$ cat src/rtl/i2c_master_byte_if.sv
// Command/response handshake plus open-drain bus pins for the byte-level I2C master.
// The master modport is the I2C master block itself; slave is the host/bus side.
interface i2c_master_byte_if #(
    parameter int DATA_WIDTH = 8
);
    logic                  cmd_valid_i;
    logic                  cmd_ready_o;
    logic [2:0]            cmd_i;
    logic [DATA_WIDTH-1:0] wdata_i;
    logic                  rsp_valid_o;
    logic [DATA_WIDTH-1:0] rdata_o;
    logic                  ack_o;
    logic                  err_o;
    logic                  busy_o;
    logic                  scl_o;
    logic                  sda_o;
    logic                  sda_i;

    modport master (
        input  cmd_valid_i, cmd_i, wdata_i, sda_i,
        output cmd_ready_o, rsp_valid_o, rdata_o, ack_o, err_o, busy_o, scl_o, sda_o
    );

    modport slave (
        output cmd_valid_i, cmd_i, wdata_i, sda_i,
        input  cmd_ready_o, rsp_valid_o, rdata_o, ack_o, err_o, busy_o, scl_o, sda_o
    );
endinterface

$ cat src/rtl/i2c_master_byte.sv
// Byte-level I2C master: START / STOP / WRITE / READ_ACK / READ_NAK commands, one
// response pulse per accepted command. Bus symbols are four quarter-phases of CLK_DIV cycles.
module i2c_master_byte #(
    parameter int CLK_DIV    = 4,
    parameter int DATA_WIDTH = 8
) (
    input  logic                 clk_i,
    input  logic                 rst_i,
    i2c_master_byte_if.master    bus
);
    localparam logic [2:0] ST_IDLE  = 3'd0;
    localparam logic [2:0] ST_HOLD  = 3'd1;
    localparam logic [2:0] ST_START = 3'd2;
    localparam logic [2:0] ST_STOP  = 3'd3;
    localparam logic [2:0] ST_WRITE = 3'd4;
    localparam logic [2:0] ST_READ  = 3'd5;

    localparam logic [2:0] CMD_START  = 3'd0;
    localparam logic [2:0] CMD_STOP   = 3'd1;
    localparam logic [2:0] CMD_WRITE  = 3'd2;
    localparam logic [2:0] CMD_RD_ACK = 3'd3;
    localparam logic [2:0] CMD_RD_NAK = 3'd4;

    localparam int             BW       = $clog2(DATA_WIDTH + 1);
    localparam logic [BW-1:0]  LAST_BIT = BW'(DATA_WIDTH);
    localparam logic [9:0]     DIV_M1   = 10'(CLK_DIV - 1);

    logic [2:0]            r_state;
    logic [1:0]            r_phase;
    logic [9:0]            r_cnt;
    logic [BW-1:0]         r_bit;
    logic [DATA_WIDTH-1:0] r_wsh;
    logic [DATA_WIDTH-1:0] r_rsh;
    logic                  r_nak;
    logic                  r_ack_smp;
    logic                  r_scl;
    logic                  r_sda;
    logic                  r_rsp;
    logic                  r_err;
    logic                  r_ack;
    logic [DATA_WIDTH-1:0] r_rdata;
    logic                  r_busy;

    logic [2:0]            w_state;
    logic [1:0]            w_phase;
    logic [9:0]            w_cnt;
    logic [BW-1:0]         w_bit;
    logic [DATA_WIDTH-1:0] w_wsh;
    logic                  w_nak;
    logic                  w_ready;
    logic                  w_accept;
    logic                  w_active;
    logic                  w_sample;
    logic                  w_done;
    logic                  w_reject;
    logic                  w_dbit;
    logic                  w_scl;
    logic                  w_sda;

    // Next-state: command decode on acceptance, otherwise phase/bit sequencing.
    always_comb begin
        w_ready  = (r_state == ST_IDLE) || (r_state == ST_HOLD);
        w_accept = bus.cmd_valid_i && w_ready;
        w_active = !w_ready;
        w_sample = w_active && (r_phase == 2'd1) && (r_cnt == 10'd0);
        w_state  = r_state;
        w_phase  = r_phase;
        w_cnt    = r_cnt;
        w_bit    = r_bit;
        w_wsh    = r_wsh;
        w_nak    = r_nak;
        w_done   = 1'b0;
        w_reject = 1'b0;
        if (w_accept) begin
            case (bus.cmd_i)
                CMD_START: w_state = ST_START;
                CMD_STOP: begin
                    if (r_state == ST_HOLD) w_state = ST_STOP;
                    else                    w_reject = 1'b1;
                end
                CMD_WRITE: begin
                    if (r_state == ST_HOLD) begin
                        w_state = ST_WRITE;
                        w_wsh   = bus.wdata_i;
                    end else begin
                        w_reject = 1'b1;
                    end
                end
                CMD_RD_ACK, CMD_RD_NAK: begin
                    if (r_state == ST_HOLD) begin
                        w_state = ST_READ;
                        w_nak   = (bus.cmd_i == CMD_RD_NAK);
                    end else begin
                        w_reject = 1'b1;
                    end
                end
                default: w_reject = 1'b1;
            endcase
            if (!w_reject) begin
                w_cnt   = DIV_M1;
                w_phase = 2'd0;
                w_bit   = '0;
            end
        end else if (w_active) begin
            if (r_cnt != 10'd0) begin
                w_cnt = r_cnt - 10'd1;
            end else begin
                w_cnt   = DIV_M1;
                w_phase = r_phase + 2'd1;
                if (r_phase == 2'd3) begin
                    if (((r_state == ST_WRITE) || (r_state == ST_READ)) && (r_bit != LAST_BIT)) begin
                        w_bit = r_bit + BW'(1);
                        w_wsh = {r_wsh[DATA_WIDTH-2:0], 1'b0};
                    end else begin
                        w_done  = 1'b1;
                        w_state = (r_state == ST_STOP) ? ST_IDLE : ST_HOLD;
                    end
                end
            end
        end
    end

    // Line levels are derived from the next state so scl/sda come straight from flops.
    always_comb begin
        if (w_state == ST_WRITE)
            w_dbit = (w_bit == LAST_BIT) ? 1'b1 : w_wsh[DATA_WIDTH-1];
        else
            w_dbit = (w_bit == LAST_BIT) ? w_nak : 1'b1;
        w_scl = r_scl;
        w_sda = r_sda;
        case (w_state)
            ST_IDLE: begin
                w_scl = 1'b1;
                w_sda = 1'b1;
            end
            ST_START: begin
                case (w_phase)
                    2'd0:    begin w_scl = r_scl; w_sda = 1'b1; end
                    2'd1:    begin w_scl = 1'b1;  w_sda = 1'b1; end
                    2'd2:    begin w_scl = 1'b1;  w_sda = 1'b0; end
                    default: begin w_scl = 1'b0;  w_sda = 1'b0; end
                endcase
            end
            ST_STOP: begin
                w_scl = (w_phase != 2'd0);
                w_sda = (w_phase[1] == 1'b1);
            end
            ST_WRITE, ST_READ: begin
                w_scl = (w_phase == 2'd1) || (w_phase == 2'd2);
                w_sda = w_dbit;
            end
            default: ;
        endcase
    end

    always_ff @(posedge clk_i or posedge rst_i) begin
        if (rst_i) begin
            r_state   <= ST_IDLE;
            r_phase   <= 2'd0;
            r_cnt     <= 10'd0;
            r_bit     <= '0;
            r_wsh     <= '0;
            r_rsh     <= '0;
            r_nak     <= 1'b0;
            r_ack_smp <= 1'b0;
            r_scl     <= 1'b1;
            r_sda     <= 1'b1;
            r_rsp     <= 1'b0;
            r_err     <= 1'b0;
            r_ack     <= 1'b0;
            r_rdata   <= '0;
            r_busy    <= 1'b0;
        end else begin
            r_state <= w_state;
            r_phase <= w_phase;
            r_cnt   <= w_cnt;
            r_bit   <= w_bit;
            r_wsh   <= w_wsh;
            r_nak   <= w_nak;
            r_scl   <= w_scl;
            r_sda   <= w_sda;
            r_rsp   <= w_done || w_reject;
            if (w_sample) begin
                if ((r_state == ST_WRITE) && (r_bit == LAST_BIT))
                    r_ack_smp <= !bus.sda_i;
                if ((r_state == ST_READ) && (r_bit != LAST_BIT))
                    r_rsh <= {r_rsh[DATA_WIDTH-2:0], bus.sda_i};
            end
            if (w_reject)
                r_err <= 1'b1;
            if (w_done) begin
                r_err <= 1'b0;
                if (r_state == ST_WRITE) r_ack   <= r_ack_smp;
                if (r_state == ST_READ)  r_rdata <= r_rsh;
                if (r_state == ST_START) r_busy  <= 1'b1;
                if (r_state == ST_STOP)  r_busy  <= 1'b0;
            end
        end
    end

    assign bus.cmd_ready_o = w_ready;
    assign bus.rsp_valid_o = r_rsp;
    assign bus.rdata_o     = r_rdata;
    assign bus.ack_o       = r_ack;
    assign bus.err_o       = r_err;
    assign bus.busy_o      = r_busy;
    assign bus.scl_o       = r_scl;
    assign bus.sda_o       = r_sda;
endmodule

$ cat src/flat_wrapper.sv
// flat-port wrapper written by rule: the top's interface ports become plain ports
module i2c_master_byte_flat 
#(
    parameter int CLK_DIV    = 4,
    parameter int DATA_WIDTH = 8
)
  (clk_i, rst_i, bus_cmd_valid_i, bus_cmd_i, bus_wdata_i, bus_sda_i, bus_cmd_ready_o, bus_rsp_valid_o, bus_rdata_o, bus_ack_o, bus_err_o, bus_busy_o, bus_scl_o, bus_sda_o);
  i2c_master_byte_if #(.DATA_WIDTH(DATA_WIDTH)) bus_i ();
  input  logic clk_i;
  input  logic rst_i;
  input wire logic [$bits(bus_i.cmd_valid_i)-1:0] bus_cmd_valid_i;
  input wire logic [$bits(bus_i.cmd_i)-1:0] bus_cmd_i;
  input wire logic [$bits(bus_i.wdata_i)-1:0] bus_wdata_i;
  input wire logic [$bits(bus_i.sda_i)-1:0] bus_sda_i;
  output wire logic [$bits(bus_i.cmd_ready_o)-1:0] bus_cmd_ready_o;
  output wire logic [$bits(bus_i.rsp_valid_o)-1:0] bus_rsp_valid_o;
  output wire logic [$bits(bus_i.rdata_o)-1:0] bus_rdata_o;
  output wire logic [$bits(bus_i.ack_o)-1:0] bus_ack_o;
  output wire logic [$bits(bus_i.err_o)-1:0] bus_err_o;
  output wire logic [$bits(bus_i.busy_o)-1:0] bus_busy_o;
  output wire logic [$bits(bus_i.scl_o)-1:0] bus_scl_o;
  output wire logic [$bits(bus_i.sda_o)-1:0] bus_sda_o;
  assign bus_i.cmd_valid_i = bus_cmd_valid_i;
  assign bus_i.cmd_i = bus_cmd_i;
  assign bus_i.wdata_i = bus_wdata_i;
  assign bus_i.sda_i = bus_sda_i;
  assign bus_cmd_ready_o = bus_i.cmd_ready_o;
  assign bus_rsp_valid_o = bus_i.rsp_valid_o;
  assign bus_rdata_o = bus_i.rdata_o;
  assign bus_ack_o = bus_i.ack_o;
  assign bus_err_o = bus_i.err_o;
  assign bus_busy_o = bus_i.busy_o;
  assign bus_scl_o = bus_i.scl_o;
  assign bus_sda_o = bus_i.sda_o;
  i2c_master_byte #(.CLK_DIV(CLK_DIV), .DATA_WIDTH(DATA_WIDTH)) u_core (.clk_i(clk_i), .rst_i(rst_i), .bus(bus_i));
endmodule
$ cat config.mk
export PLATFORM = ihp-sg13g2
export DESIGN_NAME = i2c_master_byte_flat
export DESIGN_NICKNAME = d
export VERILOG_FILES = /design/src/rtl/i2c_master_byte_if.sv /design/src/rtl/i2c_master_byte.sv /design/src/flat_wrapper.sv
export SDC_FILE = /design/constraint.sdc
export NUM_CORES = 1
export LEC_CHECK = 0
export BUFFER_PORTS_ARGS = -buffer_cell sg13g2_buf_2
export CAP_MARGIN = 25
export CORE_ASPECT_RATIO = 0.8
export CORE_MARGIN = 30
export CORE_UTILIZATION = 50
export DETAILED_ROUTE_END_ITERATION = 16
export PLACE_DENSITY = 0.72
export SYNTH_ARGS = -nofsm -noshare
export SYNTH_HDL_FRONTEND = slang
export SYNTH_SLANG_ARGS = --single-unit
$ cat constraint.sdc
create_clock -name clk_i -period 3.2 [get_ports clk_i]
set_input_delay 0.32 -clock clk_i [delete_from_list [all_inputs] [get_ports clk_i]]
set_output_delay 0.32 -clock clk_i [all_outputs]
set_load 0.01 [all_outputs]
# Yosys cells after proc, flatten, opt, wreduce, memory -nomap -nowiden
# Cells that the tools add are included.
[word_totals]
register_bits = 51
latchBits = 0
ram_bits = 0
rom_bits = 0
output_inout_bits = 15
wordCells = 136
memories = 0
[op_classes]
add_sub_neg = 3
mul = 0
div_mod_pow = 0
n_lt_le_gt_ge = 0
eq_ne = 26
n_shift = 0
mux = 54
bitwise = 0
n_reduce_logical = 37
[op_table]
columns = ["operator", "count"]
rows = [
  ["$mux W8", 7],
  ["$mux W10", 4],
  ["$mux W3", 8],
  ["$mux W4", 6],
  ["$mux W1", 20],
  ["$eq A3 B2 Y1 const B", 6],
  ["$eq A3 B3 Y1 const B", 5],
  ["$reduce_and A2 Y1", 7],
  ["$pmux W3 S4", 1],
  ["$logic_not A10 Y1", 1],
  ["$reduce_bool A10 Y1", 1],
  ["$reduce_bool A2 Y1", 5],
  ["$sub A10 B1 Y10 const B", 1],
  ["$logic_not A3 Y1", 3],
  ["$eq A4 B4 Y1 const B", 2],
  ["$mux W2", 4],
  ["$ne A2 B2 Y1 const B", 4],
  ["$pmux W1 S4", 2],
  ["$reduce_or A2 Y1", 4],
  ["$eq A3 B1 Y1 const B", 2],
  ["$logic_and A1 B1 Y1", 6],
  ["$reduce_and A6 Y1", 1],
  ["$add A4 B1 Y4 const B", 1],
  ["$eq A2 B1 Y1 const B", 2],
  ["other kinds (10)", 17],
]

# Depth between registers and ports, before layout
[depth]
depth_word = 12
ltp_mapped = 9
mapped_depth_nobuf = 8

# Worst setup path after synthesis
# Ideal clock, no wire load.
[synth_path]
path_kind = "register to register"
startpoint = "register u_core.r_state[1]"
endpoint = "register u_core.r_rsh[1]"
arrival_time_ns = 1.304
required_time_ns = 3.078
path_slack_ns = 1.775
stages_incl_launch_ff = 10
path_buffers = 2
cell_sequence = "dfrbpq_1 -> or2_2 -> inv_1 -> buf_4 -> nor4_1 -> nand3_1 -> nor2_2 -> and3_1 -> buf_8 -> mux2_1"
[synth_between]
elab_chain_len = 6
[synth_lines]
columns = ["element", "line_no", "rtl"]
rows = [
  ["start, declared", "i2c_master_byte.sv:28", "logic [2:0] r_state;"],
  ["start signal, assigned", "i2c_master_byte.sv:174", "r_state <= w_state;"],
  ["$eq A3 B1 Y1 / $logic_not A3 Y1 (equally long branches)", "i2c_master_byte.sv:62", "w_ready = (r_state == ST_IDLE) || (r_state == ST_HOLD);"],
  ["$logic_or A1 B1 Y1 (*)", "i2c_master_byte.sv:62", ""],
  ["via bus_cmd_ready_o", "flat_wrapper.sv:15", "output wire logic [$bits(bus_i.cmd_ready_o)-1:0] bus_cmd_ready_o;"],
  ["$logic_not A1 Y1 (*)", "i2c_master_byte.sv:64", "w_active = !w_ready;"],
  ["$logic_and A1 B1 Y1 (*) (2 in series)", "i2c_master_byte.sv:65", "w_sample = w_active && (r_phase == 2'd1) && (r_cnt == 10'd0);"],
  ["$reduce_and A2 Y1 (no source line) (*)", "-", ""],
  ["end signal, assigned", "i2c_master_byte.sv:187", "r_rsh <= {r_rsh[DATA_WIDTH-2:0], bus.sda_i};"],
  ["end, declared", "i2c_master_byte.sv:33", "logic [DATA_WIDTH-1:0] r_rsh;"],
]
# The timed path passes the listed nets; every way through them passes the cells marked *.
# A chain may end at the register's enable or synchronous reset.

# Worst setup path in the final report
[layout_path]
startpoint = "register u_core.r_state[1]"
endpoint = "register u_core.r_rsh[3]"
[layout_between]
elab_chain_len = 6
[layout_lines]
columns = ["element", "line_no"]
rows = [
  ["$eq A3 B1 Y1 / $logic_not A3 Y1 (equally long branches)", "i2c_master_byte.sv:62"],
  ["$logic_or A1 B1 Y1", "i2c_master_byte.sv:62"],
  ["$logic_not A1 Y1", "i2c_master_byte.sv:64"],
  ["$logic_and A1 B1 Y1 (2 in series)", "i2c_master_byte.sv:65"],
  ["$reduce_and A2 Y1 (no source line) (*)", "-"],
]
# Mark *: on every way between the ends. The rest lies on a longest branch, timed or not.

==> impl_results.md <==
* Layout Skew at 0.00814 ns
* CTS Buffer Depth at 2
* Tcrit/Tclk final at 55.6%
* DIE WIDTH at 167 um
* Port Buffers at 29
* Worst slew pin tran at 0.316 ns
* Relative slew slack at 87.4%
* Vias in the first global route at 2032
* Post-CTS Repair Setup Buffers at 0
* Worst setup SP type: register
* Max-fanout violation count at 0
* Crit path time final at 1.78 ns
* Drt first pass iters at 4
* Status: finished, final reports clean
* Yosys cell types at 35
* Final antenna-violating net count at 0
* Setup TNS at 0 ns
* GPL Wtd Cong at 0.506
* Worst path cell trace: or2_2, inv_1, nor4_1, nand3_1, nor2_2, and3_1, mux2_1
* Syn nets at 267
* RSZ-0062 raised after global routing: false
* P per Cell Area at 331 mW/mm^2
* Delay-heaviest family, CP: simple AND/OR/NAND/NOR gates
* Worst setup margin at 1.42 ns
* H-tree Lvls at 3
* Drt wl/cell at 25.8 um
* Flop and latch count out of synthesis at 51
* Reg area at 0.00250 sq mm
* Clock Sinks at 51
* Mapped Area at 0.00456 sq mm
* Num rows at 22
* Cts hold-fix bufs at 0
* Routed via count at 1903
* Max incr delay on CP at 0.30 ns
* CTS tree: done
* Post-cts resize count at 0
* # setup viols final at 0
* Final WL at 7730 um
* Most common cell after layout, fill and taps aside: dfrbpq_1
* GR Util All Layers at 4.45%
* Min-delay worst type: input port to register
* Avg Inst Size Synth at 18.1 sq um
* Post-Syn Instances at 252
* Die ar. at 0.0242 sq mm
* VDD IR-drop max at 2.68 mV
* Static Leak at 263 nW
* Max frequency at 562 MHz
* Worst Path Required at 3.32 ns
* Pin count of the biggest net entering global routing at 9
* Seq/Total Area, Yosys at 54.8%
* Worst-path maximum fanout at 8
* Most area-hungry cell type in the Yosys netlist: dfrbpq_1
* Antenna fix cells at 0
* Layout cell share with drive strength beyond 1 at 15.3%
* Max-Cap Viols at 0
* WHS at 0.231 ns
* Share of the synthesized area in the top cell type at 54.8%
* Synth warn at 1
* First-pass GRT wire length at 12400 um
* Reg clk slew, reported paths at 0.05 ns
* Iteration-0 DRC Markers at 86
* Final Hold Vio Count at 0
* Worst skew pair latency at 0.24 ns
* Final #Nets at 312
* CP endpoint kind: register
* Initial antenna violation count at 0
* Post-DP HPWL at 5970 um
* Root Driver: buf_4
* Post-route DRC at 0
* Total of fill cells in the finished design at 478
* Pre-CTS setup slack at 1.49 ns
* Vias per cell at 6.34
* Final max-slew violation count at 0
* Most frequent cells in the layout: dfrbpq_1 (51), buf_2 (29), nand2_1 (28), nor2_1 (24), mux2_1 (23)
* CP Data Arrival Time at 1.90 ns
* Total power at 0.00165 W
* GR Overflow Total at 0
* # IOs at 30
* Critical path class: register to register
* Core box area at 0.00882 sq mm
* Num CTS Buffers at 9
* Starting Density at 51.7%
* Ranking of synthesized cells by area: dfrbpq_1 (55%), mux2_1 (9.2%), nand2_1 (4.5%), nor2_1 (3.8%), o21ai_1 (3.6%)
* Die height at 145 um
* Multi-input logic area at 0.00190 sq mm
* Layout area overhead at 9.35%
* Taps Inserted at 0
* Slowest stage cell, crit path: nor4_1
* Buf+Inv Stages, Crit Path at 1
-- kinds of logic (layout without fill, tap and decap cells) --
family | count (synthesis) | after routing | share of synthesized area [%]
buffers and inverters | 21 | 69 | 3.50
and+or+nand+nor | 106 | 106 | 20.9
muxes | 23 | 23 | 9.15
xor gates and xnor gates | 7 | 7 | 2.23
DFF | 51 | 51 | 54.8
AOI/OAI and AO/OA | 44 | 44 | 9.46
-- Yosys cell counts (all sizes together) --
master,count
a21o,1
a21oi,14
a221oi,1
a22oi,10
and2,5
and3,2
and4,2
buf,5
dfrbpq,51
inv,16
mux2,23
nand2,28
nand2b,7
nand3,11
nand3b,2
nand4,5
nor2,25
nor2b,2
nor3,4
nor4,2
o21ai,18
or2,6
or3,3
or4,2
xnor2,4
xor2,3
-- final timing paths --
kind                                    from                to  slack (ns)  depth (start not counted)
setup / recovery           u_core.r_state[1]   u_core.r_rsh[3]        1.42                          7
max in group asynchronous              rst_i   u_core.r_cnt[7]        2.27                          4
min in group asynchronous              rst_i   u_core.r_rsh[0]        0.38                          2
setup reg to reg           u_core.r_state[1]   u_core.r_rsh[3]        1.42                          7
hold reg to reg             u_core.r_ack_smp  u_core.r_ack_smp        0.29                          2
hold / removal                     bus_sda_i  u_core.r_ack_smp        0.23                          2
-- registers in the layout (all words and copies together), names as in the netlist --
| name | count |
|---|---|
| u_core.bus.sda_o | 1 |
| u_core.r_ack_smp | 1 |
| u_core.r_wsh | 8 |
| u_core.bus.rdata_o | 8 |
| u_core.r_nak | 1 |
| u_core.r_phase | 2 |
| u_core.r_rsh | 8 |
| u_core.r_cnt | 10 |
| u_core.bus.ack_o | 1 |
| u_core.bus.busy_o | 1 |
| u_core.bus.err_o | 1 |
| u_core.bus.rsp_valid_o | 1 |
| u_core.bus.scl_o | 1 |
| u_core.r_state | 3 |
| u_core.r_bit | 4 |
-- metrics by stage --
stage / cell area [sq um] / cells / util (%)
2_1_floorplan: 4560 / 252 / -
3_3_place_gp: 4830 / 286 / 54.7
3_5_place_dp: 4830 / 286 / 54.7
4_1_cts: 4990 / 300 / 56.5
5_1_grt: 4990 / 300 / 56.5
6_report: 4990 / 300 / 56.5
-- power by group --
part,internal (W),switching (W),total (W)
clock network,0.000108,0.000138,0.000247
registers,0.00102,0.0000757,0.00110
logic,0.000133,0.000173,0.000306
-- area by class of cell --
type                    instances  share of cell area (%)
clock buffers                   9                    2.62
clock inverters                 5                   0.546
inverters                      16                    1.86
multi-input cells             180                    38.1
flip-flops and latches         51                    50.1
repair buffers                 39                    6.73
-- worst register-to-register path, stage delays in order (launching register included) --
cell,delay [ns]
dfrbpq_1,0.25
or2_2,0.14
inv_1,0.11
nor4_1,0.30
nand3_1,0.26
nor2_2,0.10
and3_1,0.29
mux2_1,0.21
-- routing by layer --
metal / global-route usage, % / wire length [um] / share of wire, %
Metal3: 7.99 / 3760 / 49
Metal5: 0 / 0 / 0
Metal4: 0.0364 / 233 / 3.0
Metal2: 9.97 / 3730 / 48
(Power assumes the default switching activity.)
